The PDK used here is IHP SG13G2 with a modified .lib file: the timing, capacitance and power values were changed, while the .lef, .gds and wire RC files are unchanged. All results below are for the modified .lib, and differ from what the original PDK gives.

[config.mk]
export PLATFORM = ihp-sg13g2
export DESIGN_NAME = reload_scheduler
export DESIGN_NICKNAME = d
export VERILOG_FILES = /design/src/rtl/reload_scheduler.sv
export SDC_FILE = /design/constraint.sdc
export NUM_CORES = 1
export LEC_CHECK = 0
export ABC_AREA = 1
export BUFFER_PORTS_ARGS = -buffer_cell sg13g2_buf_2
export CORE_MARGIN = 24
export CORE_UTILIZATION = 55
export CTS_BUF_LIST = sg13g2_buf_16
export DETAILED_ROUTE_END_ITERATION = 16
export HOLD_SLACK_MARGIN = 0.02
export LIB_FILES = /design/modified/sg13g2_stdcell_typ_1p20V_25C.lib
export PLACE_DENSITY = 0.8
export SYNTH_ARGS = -nofsm -noshare
export SYNTH_HDL_FRONTEND = slang
export SYNTH_SLANG_ARGS = --single-unit
export TNS_END_PERCENT = 100
[constraint.sdc]
create_clock -name clk -period 2.1 [get_ports clk]
set_clock_uncertainty 0.05 [all_clocks]
set_input_delay 0.525 -clock clk [delete_from_list [all_inputs] [get_ports clk]]
set_output_delay 0.525 -clock clk [all_outputs]
set_load 0.01 [all_outputs]
[src/rtl/reload_scheduler.sv]
// Reload scheduler: feeds the self-reloading counter from a small FIFO whenever count hits the terminal value.
// Define RELOAD_SCHED_CNT_EN to add the saturating reload_cnt_o event counter.
module reload_scheduler #(
    parameter int unsigned      WIDTH       = 4,
    parameter int unsigned      DEPTH       = 4,
    parameter logic [WIDTH-1:0] DEFAULT_VAL = '0
) (
    input  logic                       clk,
    input  logic                       reset,
    input  logic                       enable_i,
    input  logic                       oneshot_i,
    input  logic [WIDTH-1:0]           term_i,
    input  logic [WIDTH-1:0]           count_i,
    input  logic                       in_valid_i,
    input  logic [WIDTH-1:0]           in_val_i,
    output logic                       in_ready_o,
    input  logic                       clr_underrun_i,
    output logic                       load_o,
    output logic [WIDTH-1:0]           load_val_o,
    output logic [$clog2(DEPTH):0]     level_o,
    output logic                       underrun_o
`ifdef RELOAD_SCHED_CNT_EN
    ,
    output logic [7:0]                 reload_cnt_o
`endif
);

    localparam int unsigned AW = $clog2(DEPTH);
    localparam logic [AW:0] FULL_LEVEL = (AW+1)'(DEPTH);

    typedef enum logic [1:0] {
        IDLE,
        ARMED,
        DONE
    } state_t;

    state_t           state_q;
    logic [WIDTH-1:0] mem_q [DEPTH];
    logic [AW-1:0]    rd_ptr_q, rd_ptr_d;
    logic [AW-1:0]    wr_ptr_q, wr_ptr_d;
    logic [AW:0]      level_q, level_d;
    logic [WIDTH-1:0] last_val_q, last_val_d;
    logic             underrun_q, underrun_d;

    logic match, empty, push, pop;

    always_comb begin
        match      = (count_i == term_i);
        empty      = (level_q == '0);
        in_ready_o = (level_q < FULL_LEVEL);
        // Reset gates the strobe so the counter never loads during a reset cycle.
        load_o     = !reset && (state_q == ARMED) && enable_i && match;
        load_val_o = empty ? last_val_q : mem_q[rd_ptr_q];
        push       = in_valid_i && in_ready_o;
        pop        = load_o && !empty;

        rd_ptr_d   = pop  ? rd_ptr_q + AW'(1) : rd_ptr_q;
        wr_ptr_d   = push ? wr_ptr_q + AW'(1) : wr_ptr_q;
        level_d    = level_q + (AW+1)'(push) - (AW+1)'(pop);
        last_val_d = pop ? mem_q[rd_ptr_q] : last_val_q;

        underrun_d = underrun_q;
        if (load_o && empty) begin
            underrun_d = 1'b1;
        end else if (clr_underrun_i) begin
            underrun_d = 1'b0;
        end
    end

    always_ff @(posedge clk) begin
        if (reset) begin
            state_q <= IDLE;
        end else begin
            case (state_q)
                IDLE:    if (enable_i) state_q <= ARMED;
                ARMED: begin
                    if (!enable_i) begin
                        state_q <= IDLE;
                    end else if (load_o && oneshot_i) begin
                        state_q <= DONE;
                    end
                end
                DONE:    if (!enable_i) state_q <= IDLE;
                default: state_q <= IDLE;
            endcase
        end
    end

    always_ff @(posedge clk) begin
        if (reset) begin
            rd_ptr_q   <= '0;
            wr_ptr_q   <= '0;
            level_q    <= '0;
            last_val_q <= DEFAULT_VAL;
            underrun_q <= 1'b0;
        end else begin
            rd_ptr_q   <= rd_ptr_d;
            wr_ptr_q   <= wr_ptr_d;
            level_q    <= level_d;
            last_val_q <= last_val_d;
            underrun_q <= underrun_d;
        end
    end

    // Storage needs no reset: pointers and level define which entries are live.
    always_ff @(posedge clk) begin
        if (push) begin
            mem_q[wr_ptr_q] <= in_val_i;
        end
    end

    assign level_o    = level_q;
    assign underrun_o = underrun_q;

`ifdef RELOAD_SCHED_CNT_EN
    logic [7:0] reload_cnt_q, reload_cnt_d;

    always_comb begin
        reload_cnt_d = reload_cnt_q;
        if (clr_underrun_i) begin
            reload_cnt_d = '0;
        end else if (load_o && (reload_cnt_q != '1)) begin
            reload_cnt_d = reload_cnt_q + 8'd1;
        end
    end

    always_ff @(posedge clk) begin
        if (reset) begin
            reload_cnt_q <= '0;
        end else begin
            reload_cnt_q <= reload_cnt_d;
        end
    end

    assign reload_cnt_o = reload_cnt_q;
`endif

endmodule

[ihp-sg13g2_excerpts/config.mk]
# From ihp-sg13g2/config.mk (excerpt)
# A value set with ?= is a default, which the design's own settings replace.
export DONT_USE_CELLS += \
sg13g2_lgcp_1 \
sg13g2_sighold \
sg13g2_slgcp_1 \
sg13g2_dfrbp_2
export IO_PLACER_V ?= Metal2
export IO_PLACER_H ?= Metal3
export MIN_ROUTING_LAYER    ?= Metal2
export MAX_ROUTING_LAYER    ?= Metal5
[ihp-sg13g2_excerpts/tech.lef]
# From ihp-sg13g2/lef/sg13g2_tech.lef (excerpt)
LAYER Metal1
  TYPE ROUTING ;
  DIRECTION HORIZONTAL ;
  PITCH 0.42 ;
  WIDTH 0.16 ;
END Metal1
LAYER Metal2
  TYPE ROUTING ;
  DIRECTION VERTICAL ;
  PITCH 0.48 ;
  WIDTH 0.20 ;
END Metal2
LAYER Metal3
  TYPE ROUTING ;
  DIRECTION HORIZONTAL ;
  PITCH 0.42 ;
  WIDTH 0.20 ;
END Metal3
LAYER Metal4
  TYPE ROUTING ;
  DIRECTION VERTICAL ;
  PITCH 0.48 ;
  WIDTH 0.20 ;
END Metal4
LAYER Metal5
  TYPE ROUTING ;
  DIRECTION HORIZONTAL ;
  PITCH 0.42 ;
  WIDTH 0.20 ;
END Metal5
# From ihp-sg13g2/lef/sg13g2_stdcell.lef (excerpt)
SITE CoreSite
  CLASS CORE ;
  SIZE 0.48 BY 3.78 ;
END CoreSite
[ihp-sg13g2_excerpts/setRC.tcl]
# From ihp-sg13g2/setRC.tcl (excerpt)
# kohm/um and pF/um, for estimates until the routed wires are extracted.
set_layer_rc -layer Metal2 -resistance 2.53519E-03 -capacitance 1.69121E-04
set_layer_rc -layer Metal3 -resistance 1.54329E-03 -capacitance 1.82832E-04
set_layer_rc -layer Metal4 -resistance 6.31424E-04 -capacitance 1.66454E-04
set_layer_rc -layer Metal5 -resistance 6.84051E-04 -capacitance 8.57431E-05
set_wire_rc -signal -resistance 2.07259E-03 -capacitance 1.73072E-04
set_wire_rc -clock -resistance 2.48603E-03 -capacitance 1.44812E-04
[ihp-sg13g2_excerpts/modified/cells.lib]
/* modified .lib (not the original values) */
/* Excerpt of the modified library that the flow read. It holds, for a selection of cell families,
   the type with the most instances after synthesis (run 1). Some cells of the worst setup path
   after layout (run 1) are included. Delay tables are given for some arcs of that path, cut to the
   rows and columns near its slews and loads. The other tables are samples, cut to their first index
   points. Everything else is left out. */
/* /design/modified/sg13g2_stdcell_typ_1p20V_25C.lib (modified) */
library (sg13g2_stdcell_typ_1p20V_25C) {
  delay_model : table_lookup;
  capacitive_load_unit (1,pf);
  leakage_power_unit : "1pW";
  time_unit : "1ns";
  voltage_unit : "1V";
  nom_voltage : 1.2;
  power_lut_template (POWER_7x7ds1) {
    variable_1 : input_transition_time;
    variable_2 : total_output_net_capacitance;
  }
  lu_table_template (TIMING_DELAY_7x7ds1) {
    variable_1 : input_net_transition;
    variable_2 : total_output_net_capacitance;
  }
  power_lut_template (passive_POWER_7x1ds1) {
    variable_1 : input_transition_time;
  }
  cell (sg13g2_a21oi_1) {
    area : 9.072;
    cell_leakage_power : 48.0803;
    pin (Y) {
      direction : "output";
      function : "!((A1*A2)+B1)";
      max_capacitance : 0.3;
      timing () {
        related_pin : "A1";
        timing_sense : negative_unate;
        timing_type : combinational;
        cell_rise (TIMING_DELAY_7x7ds1) {
          index_1 ("0.0186, 0.0966");
          index_2 ("0.001, 0.0234, 0.039");
          values ( \
            "0.0576995, 0.219805, 0.330545", \
            "0.0893568, 0.259729, 0.370991" \
          );
        }
      }
    }
    pin (A1) {
      direction : "input";
      capacitance : 0.00250155;
    }
    pin (A2) {
      direction : "input";
      capacitance : 0.00253108;
    }
    pin (B1) {
      direction : "input";
      capacitance : 0.00238898;
    }
  }
  cell (sg13g2_buf_1) {
    area : 7.2576;
    cell_leakage_power : 81.6346;
    pin (X) {
      direction : "output";
      function : "A";
      max_capacitance : 0.3;
    }
    pin (A) {
      direction : "input";
      capacitance : 0.00185598;
    }
  }
  cell (sg13g2_buf_2) {
    area : 9.072;
    pin (X) {
      direction : "output";
      function : "A";
      max_capacitance : 0.6;
      timing () {
        related_pin : "A";
        timing_sense : positive_unate;
        timing_type : combinational;
        cell_fall (TIMING_DELAY_7x7ds1) {
          index_1 ("0.0186, 0.0966");
          index_2 ("0.001, 0.0468");
          values ( \
            "0.0445648, 0.0894746", \
            "0.07105, 0.116909" \
          );
        }
      }
    }
    pin (A) {
      direction : "input";
      capacitance : 0.00214779;
    }
  }
  cell (sg13g2_dfrbpq_1) {
    area : 48.9888;
    cell_leakage_power : 255.258;
    pin (Q) {
      direction : "output";
      function : "IQ";
      max_capacitance : 0.3;
      timing () {
        related_pin : "CLK";
        timing_sense : non_unate;
        timing_type : rising_edge;
        cell_rise (TIMING_DELAY_7x7ds1) {
          index_1 ("0.0186, 0.0966");
          index_2 ("0.001, 0.0234, 0.039");
          values ( \
            "0.117234, 0.166167, 0.198654", \
            "0.145412, 0.194776, 0.227351" \
          );
        }
      }
    }
    pin (CLK) {
      direction : "input";
      capacitance : 0.00288047;
      internal_power () {
        rise_power (passive_POWER_7x1ds1) {
          index_1 ("0.0186, 0.0966");
          values ( \
            "0.00839557, 0.00810198" \
          );
        }
      }
    }
    pin (D) {
      direction : "input";
      capacitance : 0.0014764;
    }
    pin (RESET_B) {
      direction : "input";
      capacitance : 0.00529013;
    }
    ff (IQ,IQN) {
      clear : "RESET_B'";
      clocked_on : "CLK";
      next_state : "D";
    }
  }
  cell (sg13g2_inv_1) {
    area : 5.4432;
    cell_leakage_power : 49.7725;
    pin (Y) {
      direction : "output";
      function : "!(A)";
      max_capacitance : 0.3;
      timing () {
        related_pin : "A";
        timing_sense : negative_unate;
        timing_type : combinational;
        cell_rise (TIMING_DELAY_7x7ds1) {
          index_1 ("0.0186, 0.0966, 0.174");
          index_2 ("0.001, 0.0234");
          values ( \
            "0.0205647, 0.0848969", \
            "0.0398334, 0.127379", \
            "0.0494593, 0.16103" \
          );
        }
      }
    }
    pin (A) {
      direction : "input";
      capacitance : 0.00260938;
    }
  }
  cell (sg13g2_nand2_1) {
    area : 7.2576;
    cell_leakage_power : 34.9356;
    pin (Y) {
      direction : "output";
      function : "!(A*B)";
      max_capacitance : 0.3;
      timing () {
        related_pin : "B";
        timing_sense : negative_unate;
        timing_type : combinational;
        cell_fall (TIMING_DELAY_7x7ds1) {
          index_1 ("0.0186, 0.0966");
          index_2 ("0.001, 0.0234");
          values ( \
            "0.0326066, 0.119203", \
            "0.0555158, 0.153506" \
          );
        }
      }
      internal_power () {
        related_pin : "B";
        rise_power (POWER_7x7ds1) {
          index_1 ("0.0186, 0.0966");
          index_2 ("0.001, 0.0234");
          values ( \
            "0.0022826, 0.00245524", \
            "0.00210409, 0.00229595" \
          );
        }
      }
    }
    pin (A) {
      direction : "input";
      capacitance : 0.00308795;
    }
    pin (B) {
      direction : "input";
      capacitance : 0.00318659;
    }
  }
  cell (sg13g2_nor2_1) {
    area : 7.2576;
    cell_leakage_power : 53.9003;
    pin (Y) {
      direction : "output";
      function : "!(A+B)";
      max_capacitance : 0.3;
    }
    pin (A) {
      direction : "input";
      capacitance : 0.00282783;
    }
    pin (B) {
      direction : "input";
      capacitance : 0.00271473;
    }
  }
  cell (sg13g2_nor2_2) {
    area : 10.8864;
    pin (Y) {
      direction : "output";
      function : "!(A+B)";
      max_capacitance : 0.3;
      timing () {
        related_pin : "B";
        timing_sense : negative_unate;
        timing_type : combinational;
        cell_rise (TIMING_DELAY_7x7ds1) {
          index_1 ("0.0186, 0.0966");
          index_2 ("0.001, 0.0234");
          values ( \
            "0.0347882, 0.111235", \
            "0.0577751, 0.149231" \
          );
        }
      }
    }
    pin (A) {
      direction : "input";
      capacitance : 0.00539709;
    }
    pin (B) {
      direction : "input";
      capacitance : 0.00521202;
    }
  }
  cell (sg13g2_o21ai_1) {
    area : 9.072;
    cell_leakage_power : 62.0536;
    pin (Y) {
      direction : "output";
      function : "!((A1+A2)*B1)";
      max_capacitance : 0.3;
      timing () {
        related_pin : "A1";
        timing_sense : negative_unate;
        timing_type : combinational;
        cell_rise (TIMING_DELAY_7x7ds1) {
          index_1 ("0.0186, 0.0966, 0.174");
          index_2 ("0.001, 0.0234, 0.039");
          values ( \
            "0.0835519, 0.279534, 0.41373", \
            "0.119185, 0.32004, 0.45459", \
            "0.142355, 0.354706, 0.489749" \
          );
        }
      }
      internal_power () {
        related_pin : "B1";
        rise_power (POWER_7x7ds1) {
          index_1 ("0.0186, 0.0966");
          index_2 ("0.001, 0.0234, 0.039");
          values ( \
            "0.00144996, 0.00188966, 0.00188313", \
            "0.00131865, 0.00168758, 0.00172094" \
          );
        }
      }
    }
    pin (A1) {
      direction : "input";
      capacitance : 0.00354013;
    }
    pin (A2) {
      direction : "input";
      capacitance : 0.00350763;
    }
    pin (B1) {
      direction : "input";
      capacitance : 0.00337011;
    }
  }
  cell (sg13g2_or2_1) {
    area : 9.072;
    cell_leakage_power : 89.6181;
    pin (X) {
      direction : "output";
      function : "(A+B)";
      max_capacitance : 0.3;
      timing () {
        related_pin : "A";
        timing_sense : positive_unate;
        timing_type : combinational;
        cell_rise (TIMING_DELAY_7x7ds1) {
          index_1 ("0.0186, 0.0966, 0.174");
          index_2 ("0.001, 0.0234, 0.039");
          values ( \
            "0.0377657, 0.0819685, 0.111069", \
            "0.0626654, 0.107219, 0.136354", \
            "0.078723, 0.123859, 0.152967" \
          );
        }
      }
    }
    pin (A) {
      direction : "input";
      capacitance : 0.00264156;
    }
    pin (B) {
      direction : "input";
      capacitance : 0.00245792;
    }
  }
  cell (sg13g2_tiehi) {
    area : 7.2576;
    cell_leakage_power : 33.6783;
    pin (L_HI) {
      direction : "output";
      function : "1";
    }
  }
  cell (sg13g2_xnor2_1) {
    area : 14.5152;
    cell_leakage_power : 134.389;
    pin (Y) {
      direction : "output";
      function : "!(A^B)";
      max_capacitance : 0.3;
      timing () {
        related_pin : "A";
        timing_sense : non_unate;
        timing_type : combinational;
        cell_rise (TIMING_DELAY_7x7ds1) {
          index_1 ("0.0186, 0.0966, 0.174");
          index_2 ("0.001, 0.0234, 0.039");
          values ( \
            "0.0511323, 0.17523, 0.259766", \
            "0.0770215, 0.205468, 0.290346", \
            "0.0931044, 0.231585, 0.317196" \
          );
        }
      }
    }
    pin (A) {
      direction : "input";
      capacitance : 0.00511583;
    }
    pin (B) {
      direction : "input";
      capacitance : 0.00463036;
    }
  }
}
# results with the modified .lib
---- Cells and area after synthesis (run 1), for the excerpt's cell types ----
instances and area
  library cell      count  total area (sq um)
  nand2_1           44     319.3
  dfrbpq_1          32     1567.6
  inv_1             21     114.3
  o21ai_1           20     181.4
  a21oi_1           16     145.2
  nor2_1            13     94.3
  buf_1             5      36.3
  xnor2_1           4      58.1
  nor2_2            4      43.5
  buf_2             1      9.1
  or2_1             1      9.1
  tiehi             1      7.3
  other types (10)  28     275.8
  total             190    2861.3

---- Slew, load and delay along the final worst setup path (run 1) ----
Extracted parasitics: loads include the wires, and delays are computed at the effective capacitance, not at the whole load.
start of the path
  path type ............................... input-to-output
  input arrival ........................... 0.5250 ns
arc by arc
  library cell  pins    edges         wire delay to the input (ns)  input transition (ns)  load capacitance (pF)  arc delay (ns)
  buf_2         A -> X  fall -> fall  0.0000                        0.0001                 0.0221                 0.0586
  inv_1         A -> Y  fall -> rise  0.0003                        0.0330                 0.0209                 0.0849
  nand2_1       B -> Y  rise -> fall  0.0001                        0.0923                 0.0062                 0.0768
  nor2_2        B -> Y  fall -> rise  0.0000                        0.0488                 0.0126                 0.0863
  nand2_1       B -> Y  rise -> fall  0.0000                        0.0799                 0.0081                 0.0807
  inv_1         A -> Y  fall -> rise  0.0001                        0.0597                 0.0063                 0.0489
  buf_2         A -> X  rise -> rise  0.0000                        0.0401                 0.0127                 0.0615
at the end point
  arrival time ............................ 1.0235 ns
  required time ........................... 1.5250 ns
  setup slack ............................. 0.5015 ns

# results with the modified .lib
==> results of run 1 <==
[logic make-up (layout without fill, tap and decap cells)]
logic type,count (synthesis),after routing
AO/OA/AOI/OAI,37,37
XOR/XNOR,5,5
buffers and inverters,29,64
flip-flops,32,32
other,1,32
AND/OR/NAND/NOR,86,86
[critical path: stages]
cell and delay (ns):
buf_2 0.06, inv_1 0.08, nand2_1 0.08, nor2_2 0.09, nand2_1 0.08, inv_1 0.05
buf_2 0.06
[registers in the layout, indices dropped and copies added (netlist names), named ones only]
name	count
wr_ptr_q	2
level_o	3
state_q	2
last_val_q	4
rd_ptr_q	2
mem_q	16
underrun_o	1
[where the power goes]
part | internal (uW) | switching, uW
clock network | 553 | 191
registers | 714 | 30.8
logic | 57.3 | 79.8
total | 1320 | 302
[layout make-up]
| class | instances | area [sq um] |
|---|---|---|
| multi-input combinational | 128 | 1109 |
| tie | 32 | 232.2 |
| clock buffer | 9 | 408.2 |
| sequential | 32 | 1568 |
| timing repair buffer | 32 | 281.2 |
| inverter | 23 | 132.5 |
| fill | 229 | 1168 |
[worst paths after layout]
| kind | to | cells after the start |
|---|---|---|
| max | load_o | 7 |
| min | mem_q[0][2] | 2 |
| max reg2reg | mem_q[0][3] | 5 |
| min reg2reg | mem_q[0][2] | 2 |
[metal layers]
metal / up-vias / global-route usage, % / wire, um
Metal4: 0 / 0 / 82
Metal5: - / 0 / 0
Metal3: 20 / 7.772 / 1949
Metal2: 539 / 13.60 / 2916
Metal1: 743 / - / -
[Yosys cell counts]
cell      number  area share (%)
xor2_1         1            0.51
nor2_1        13             3.3
inv_4          1            0.38
nor2_2         4             1.5
nor3_1         1            0.32
nand4_1        2            0.76
o21ai_1       20             6.3
a21oi_1       16             5.1
buf_1          5             1.3
tiehi          1            0.25
inv_2          1            0.25
nand2_2        3             1.1
dfrbpq_1      32              55
inv_1         21             4.0
nand3_1       13             4.1
or2_1          1            0.32
xnor2_1        4             2.0
buf_2          1            0.32
nand2b_1       4             1.3
a21o_1         1            0.44
nand3b_1       1            0.44
nand2_1       44              11
[through the flow]
stage | worst slack [ns] | instances | util [%] | hold slack [ns]
after detailed placement | 0.5029 | 247 | 67.81 | 0.1875
after floorplan | 0.6635 | 221 | - | 0.1751
after CTS | 0.5003 | 256 | 76.15 | 0.1930
after global placement | 0.5343 | 247 | 67.81 | 0.1828
after global routing | 0.4171 | 256 | 76.15 | 0.2055
final | 0.5015 | 256 | 76.15 | 0.1888
==> run metrics, run 1 <==
outcome finished, final reports clean; vias in the first global route about 1300; routed wire length per instance between 15 and 20 um; Overflow after GRT 0; NumNets Final approximately 280; pin count of the biggest net entering global routing 9; final instance area around 3700 sq um; count of max-cap constraint violations 0; tap cells 0; commonest non-fill, non-tap cell in the layout nand2_1; type of the worst setup path primary input to output pin; clock root cell buf_16; # Post-CTS Setup Buffers 0; Final ANT Viol Nets 0; Final HPWL DP between 3000 and 4000 um; Initial DRT Pass Iterations 4; Via density between 5 and 6; routed vias about 1300; # clock sinks 32; xor/xnor share of the synthesized area about 2.5%; period utilisation layout approximately 76%; Synth Cell Area approximately 2900 sq um; Max Fclk ~630 MHz; max-fanout violation count 0; Die Y ~120 um; Max clock buf depth 2; unrepaired setup endpoints after global routing no; R2R setup slack slightly above 1 ns; sequential area share after synthesis a little over half; FF+latch count, synth 32; DRT iter0 DRCs 75; P per Cell Area approximately 440 nW/um^2; # H-tree levels 3; Port Buffers 27; largest family of logic cells by synthesized area simple AND/OR/NAND/NOR gates; Worst Setup SP reset; Worst setup SP type primary input; Avg Cell Area, Syn between 15 and 20 sq um; hold_buf cts 0; Worst setup EP type output pin; GR Util All Layers under 10%; area delta synth->final 30.37%; initial antenna violation count 0; first-pass GRT wire length a little under 8000 um; worst-skew pair later-pin latency 0.10 ns; Initial Util 58.41%; die area 14430 sq um; Critical Path AT 1.02 ns; Worst slew margin about 87%; CP Max Fanout 5; commonest non-fill, non-tap cells in the layout nand2_1 (44), dfrbpq_1 (32), tiehi (32); routed wire length between 4000 and 5000 um; ant diodes 0; site row count 18; min Tclk post-route 1.599 ns; beginning of the worst register-to-register path level_o[2]; setup_tns 0 ns; Worst-Margin Slew approximately 0.33 ns; I/O pin count 28; simple-gate share of the synthesized area between 20% and 30%; worst path required time 1.52 ns; area of the core around 5000 sq um; CTS tree done; overall power 1626 uW; fraction of layout instances using a drive strength above 1 between 15 and 20%; drc violations 0; Gate Count Post-Synth 190; Area after DPL ~3300 sq um; compound-gate portion of the synthesized area 11.86%; post-CTS sizing 0; multiplexer area fraction after synthesis 0%; min-delay src mem_q[0][2]; Peak VDD IR about 3600 uV; Ys Warns 1; Setup-failing EPs final 0; Leak Pwr ~0.057 uW; CTS Buf Count 9; gpl congestion just under 0.5; Reg clk slew, reported paths around 0.010 ns; Die X-Extent between 100 and 150 um; Worst Hold Class flip-flop to flip-flop; Slew Limit Fails 0; Final Hold Viols 0; count of cell types in the netlist 22
No activity file was read; power rests on OpenSTA's default activity.
==> run 2: changes to the inputs <==
clock period = 1.52 ns   (was 2.1 ns; I/O delays follow)
# results with the modified .lib
==> run 2 against run 1 <==
Effect of this change: count of clock-buffer cells in the layout is the same; sequential power grew 38%; critical endpoint unchanged; clock power grew 38%; die area is the same; final cell count grew 1.6%; largest cell class unchanged; routed wire length up 1.7%; critical path depth up 1; via count up 1.8%; first-iteration DRC count fell by 25%; total power grew 38%; setup slack lost 0.28 ns.
==> run metrics, run 2 (same netlist as run 1, synthesis figures left out) <==
outcome finished, final reports clean (unchanged); Worst-Margin Slew 0.1830 ns (was 0.3301 ns); Crit path max-delay family simple AND/OR/NAND/NOR gates (was buffers and inverters); GR Util All Layers 5.240% (was 5.176%); Detail Route Metal3 WL 1971 um (was 1949 um); Final Hold Viols 0 (unchanged); CP Max Fanout 3 (was 5); Max Fclk between 700 and 800 MHz; # clock sinks 32 (unchanged); worst path required time 1.09 ns (was 1.52 ns); initial antenna violation count 0 (unchanged); vias in the first global route 1366 (was 1309); area of the core 4899 sq um (unchanged); site row count 18 (unchanged); post-CTS sizing 0 (unchanged); I/O pin count 28 (unchanged); Peak VDD IR 3294 uV (was 3611 uV); routed wire length per instance 19.36 um (was 19.33 um); unrepaired setup endpoints after global routing no (unchanged); Metal2 Routed Length 3006 um (was 2916 um); # fillers 223 (was 229); Worst Hold Class flip-flop to flip-flop (unchanged); pin count of the biggest net entering global routing 9 (unchanged); Max clock buf depth 2 (unchanged); area delta synth->final 31.39% (was 30.37%); pre-CTS WS 0.1825 ns (was 0.5029 ns); Max stage delay cell, worst path nor2_2 (unchanged); worst-skew pair later-pin latency 0.10 ns (about the same); min Tclk post-route approximately 1.3 ns; commonest non-fill, non-tap cells in the layout nand2_1 (44), dfrbpq_1 (32), tiehi (32) (unchanged); Metal4 routed WL 49 um (was 82 um); cells along the critical path buf_2, nand3_1, inv_1, nand2_2, nor2_2, nand2_1, inv_1, buf_2 (was buf_2, inv_1, nand2_1, nor2_2, nand2_1, inv_1, buf_2); Worst setup SP type primary input (unchanged); fraction of layout instances using a drive strength above 1 17.31% (was 17.58%); Initial DRT Pass Iterations 4 (unchanged); multi-input logic area 1109 sq um (unchanged); Worst setup EP type output pin (unchanged); P per Cell Area 598.9 nW/um^2 (was 435.9 nW/um^2); tap cells 0 (unchanged); Reg clk slew, reported paths 0.01 ns (about the same); clock root cell buf_16 (unchanged); hold_buf cts 0 (unchanged); NumNets Final 280 (was 276); drc violations 0 (unchanged); count of max-cap constraint violations 0 (unchanged); Final ANT Viol Nets 0 (unchanged); commonest non-fill, non-tap cell in the layout nand2_1 (unchanged); first-pass GRT wire length 8143 um (was 7927 um); DRT iter0 DRCs 56 (was 75); Overflow after GRT 0 (unchanged); Leak Pwr 0.05668 uW (was 0.05682 uW); Top reg by flops mem_q (unchanged); CP Buf/Inv Count 4 (unchanged); sequential standard cell area 1568 sq um (unchanged); # Post-CTS Setup Buffers 0 (unchanged); Critical Path AT 0.87 ns (was 1.02 ns); Die X-Extent 120.1 um (unchanged); Worst slew margin 92.70% (was 86.84%); setup_tns 0 ns (unchanged); routed vias 1326 (was 1302); delay of the slowest critical-path stage 0.08 ns (was 0.09 ns); Port Buffers 27 (unchanged); Slew Limit Fails 0 (unchanged); Setup-failing EPs final 0 (unchanged); number of flip-flops in the largest register 16 (unchanged); # H-tree levels 3 (unchanged); routed wire length 5033 um (was 4948 um); type of the worst setup path primary input to output pin (unchanged); gpl congestion 0.4982 (was 0.4951); Top Metal Used Metal5 (was Metal4); die area 14430 sq um (unchanged); max-fanout violation count 0 (unchanged); Die Y 120.1 um (unchanged); period utilisation layout a little under nine tenths; R2R setup slack 0.44 ns (was 1.01 ns); Final HPWL DP 3785 um (was 3999 um); ant diodes 0 (unchanged); CTS tree done (unchanged); CTS Buf Count 9 (unchanged); PnR worst setup slack 0.2223 ns (was 0.5015 ns); Via density 5.100 (was 5.086); Initial Util 58.41% (unchanged)
## run 2: worst reg2reg max path, stage delays in order (launching register included)
cell,delay (ns)
dfrbpq_1,0.14
inv_4,0.03
nand3_1,0.06
inv_1,0.05
nand2_2,0.04
nor2_2,0.08
nand4_1,0.18
nand2_1,0.11
nand2_2,0.07
or2_1,0.08
nand2_1,0.03
nand2_1,0.05
inv_1,0.04
## run 2: final cells by class
cell class                      count  area share, %
Clock buffer                        9          10.86
Inverter                           23          3.523
Multi-Input combinational cell    128          29.49
Sequential cell                    32          41.70
Tie cell                           32          6.178
Timing Repair Buffer               36          8.253
## run 2: layer usage
| layer | GRT usage, % | up-vias |
|---|---|---|
| Metal2 | 14.13 | 569 |
| Metal5 | 0 | - |
| Metal4 | 0 | 2 |
| Metal3 | 7.595 | 12 |
| Metal1 | - | 743 |
## run 2: worst paths after layout
kind                                   from          end  depth (start not counted)
worst max-delay path               enable_i       load_o                          8
worst min-delay path            mem_q[0][1]  mem_q[0][1]                          2
worst max register to register   state_q[1]   level_o[2]                         12
worst min register to register  mem_q[0][1]  mem_q[0][1]                          2
## run 2: through the flow
| step | instances | hold slack, ns | utilization, % | area, sq um | total power (uW) |
|---|---|---|---|---|---|
| 2_1_floorplan | 221 | 0.1751 | - | 3086 | 1152 |
| 3_3_place_gp | 251 | 0.1839 | 68.41 | 3351 | 1211 |
| 3_5_place_dp | 251 | 0.1875 | 68.41 | 3351 | 1220 |
| 4_1_cts | 260 | 0.1912 | 76.74 | 3759 | 2263 |
| 5_1_grt | 260 | 0.2039 | 76.74 | 3759 | 2342 |
| 6_report | 260 | 0.1925 | 76.74 | 3759 | 2251 |
## run 2: where the power goes
part	internal, uW	switching [uW]	total, uW
registers	986	40.4	1030
clock network	764	266	1030
logic	80.8	113	194
==> run 3: changes to the inputs <==
CTS_BUF_LIST = not set   (was sg13g2_buf_16)
# results with the modified .lib
==> run 3 against run 2 <==
Effect of this change: count of clock-buffer cells in the layout unchanged; flip-flop and latch count unchanged; non-clock buffer count unchanged; setup slack improved by 0.0011 ns; largest cell class unchanged; clock power decreased by 63%; cell area decreased by 7.4%; first-iteration DRC count increased by 13%; sequential share of layout area increased by 3.3 points; critical endpoint unchanged; critical path depth unchanged; sequential power about the same; maximum frequency about the same; highest routed layer is now Metal4.
==> run metrics, run 3 (same netlist as run 1, synthesis figures left out) <==
number of flip-flops in the largest register 16 (unchanged); min-delay src mem_q[2][3] (was mem_q[0][1]); Final ANT Viol Nets 0 (unchanged); drc violations 0 (unchanged); # clock sinks 32 (unchanged); Worst-Margin Slew 0.1840 ns (was 0.1830 ns); routed vias 1289 (was 1326); routed wire length per instance 18.27 um (was 19.36 um); site row count 18 (unchanged); clock root cell buf_4 (was buf_16); pre-CTS WS 0.1825 ns (unchanged); Pint 1257 uW (was 1831 uW); Initial DRT Pass Iterations 3 (was 4); Final Hold Viols 0 (unchanged); vias in the first global route 1331 (was 1366); grt Metal4 use 0% (unchanged); Final HPWL DP 3785 um (unchanged); count of max-cap constraint violations 0 (unchanged); GR Util All Layers 4.953% (was 5.240%); worst path required time 1.09 ns (about the same); switch share 21.13% (was 18.66%); Worst setup SP type primary input (unchanged); share of power burned in registers 64.2% (was 45.6%); ant diodes 0 (unchanged); P per Cell Area 457.9 nW/um^2 (was 598.9 nW/um^2); type of the worst setup path primary input to output pin (unchanged); tap cells 0 (unchanged); Setup-failing EPs final 0 (unchanged); Critical Path AT 0.87 ns (about the same); PnR worst setup slack 0.2234 ns (was 0.2223 ns); outcome finished, final reports clean (unchanged); beginning of the worst register-to-register path state_q[1] (unchanged); Clk network pwr share 23.9% (was 45.8%); area of the core 4899 sq um (unchanged); Via density 4.958 (was 5.100); Peak VDD IR 2972 uV (was 3294 uV); Worst Hold Class flip-flop to flip-flop (unchanged); pin count of the biggest net entering global routing 9 (unchanged); CTS tree done (unchanged); Worst Setup SP enable_i (unchanged); Metal2 Use GR 13.11% (was 14.13%); NumNets Final 280 (unchanged); Top reg by flops mem_q (unchanged); first-pass GRT wire length 7718 um (was 8143 um); initial antenna violation count 0 (unchanged); worst-skew pair later-pin latency 0.15 ns (was 0.10 ns); Worst setup EP type output pin (unchanged); Leak Pwr 0.05934 uW (was 0.05668 uW); Die X-Extent 120.1 um (unchanged); commonest non-fill, non-tap cells in the layout nand2_1 (44), dfrbpq_1 (32), tiehi (32) (unchanged); # H-tree levels 3 (unchanged); # Post-CTS Setup Buffers 0 (unchanged); setup_tns 0 ns (unchanged); Overflow after GRT 0 (unchanged); Worst slew margin 92.66% (was 92.70%); Max clock buf depth 2 (unchanged); min Tclk post-route 1.297 ns (was 1.298 ns); period utilisation layout 85.30% (was 85.37%); unrepaired setup endpoints after global routing no (unchanged); # fillers 250 (was 223); Reg clk slew, reported paths 0.03 ns (was 0.01 ns); Port Buffers 27 (unchanged); CP Max Fanout 3 (unchanged); grt Metal3 use 7.368% (was 7.595%); fraction of layout instances using a drive strength above 1 17.31% (unchanged); die area 14430 sq um (unchanged); DRT iter0 DRCs 63 (was 56); Slew Limit Fails 0 (unchanged); P_sw 336.9 uW (was 420.0 uW); post-CTS sizing 0 (unchanged); I/O pin count 28 (unchanged); max-fanout violation count 0 (unchanged); area delta synth->final 21.69% (was 31.39%); Max Fclk 771.2 MHz (was 770.6 MHz); Combinational Power Share 12.0% (was 8.6%); hold_buf cts 0 (unchanged); gpl congestion 0.4982 (unchanged); commonest non-fill, non-tap cell in the layout nand2_1 (unchanged); routed wire length 4749 um (was 5033 um); GR peak layer Metal2 (unchanged); CTS Buf Count 9 (unchanged); Die Y 120.1 um (unchanged); Initial Util 58.41% (unchanged); overall power 1594 uW (was 2251 uW)
[run 3: layout make-up]
| cell class | count | area [sq um] | share of cell area (%) |
|---|---|---|---|
| clock buffers | 9 | 130.6 | 3.752 |
| multi-input cells | 128 | 1109 | 31.84 |
| inverters | 23 | 132.5 | 3.804 |
| tie cells | 32 | 232.2 | 6.670 |
| flip-flops and latches | 32 | 1568 | 45.02 |
| repair buffers | 36 | 310.3 | 8.911 |
[run 3: worst max-delay path: stages]
cell and delay [ns]:
buf_2 0.05, nand3_1 0.08, inv_1 0.05, nand2_2 0.04, nor2_2 0.08, nand2_1 0.08
inv_1 0.05, buf_2 0.06
[run 3: through the flow]
step | hold slack (ns) | cell area, sq um | instances | utilization, %
after floorplan | 0.1751 | 3086 | 221 | -
after global placement | 0.1839 | 3351 | 251 | 68.41
after detailed placement | 0.1875 | 3351 | 251 | 68.41
after CTS | 0.1936 | 3482 | 260 | 71.07
after global routing | 0.2071 | 3482 | 260 | 71.07
final | 0.1940 | 3482 | 260 | 71.07
[run 3: path summary, 6_finish.rpt]
kind            endpoint  slack [ns]  cells past startpoint
max               load_o        0.22                      8
min          mem_q[2][3]        0.19                      2
max reg2reg   level_o[2]        0.46                     12
min reg2reg  mem_q[2][3]        0.19                      2
[run 3: metal layers]
metal	routed length [um]	share of wire, %	vias to the layer above
Metal1	-	-	742
Metal2	2773	58	534
Metal3	1908	40	13
Metal4	67	1.4	0
Metal5	0	0	-
[run 3: power groups by stage]
stage	Sequential [uW]	Clock [uW]	Combinational, uW
final	1020	380	191
after global routing	1030	425	222
after CTS	1020	387	192
after detailed placement	1030	0	190
after global placement	1030	0	183
after floorplan	1020	0	133
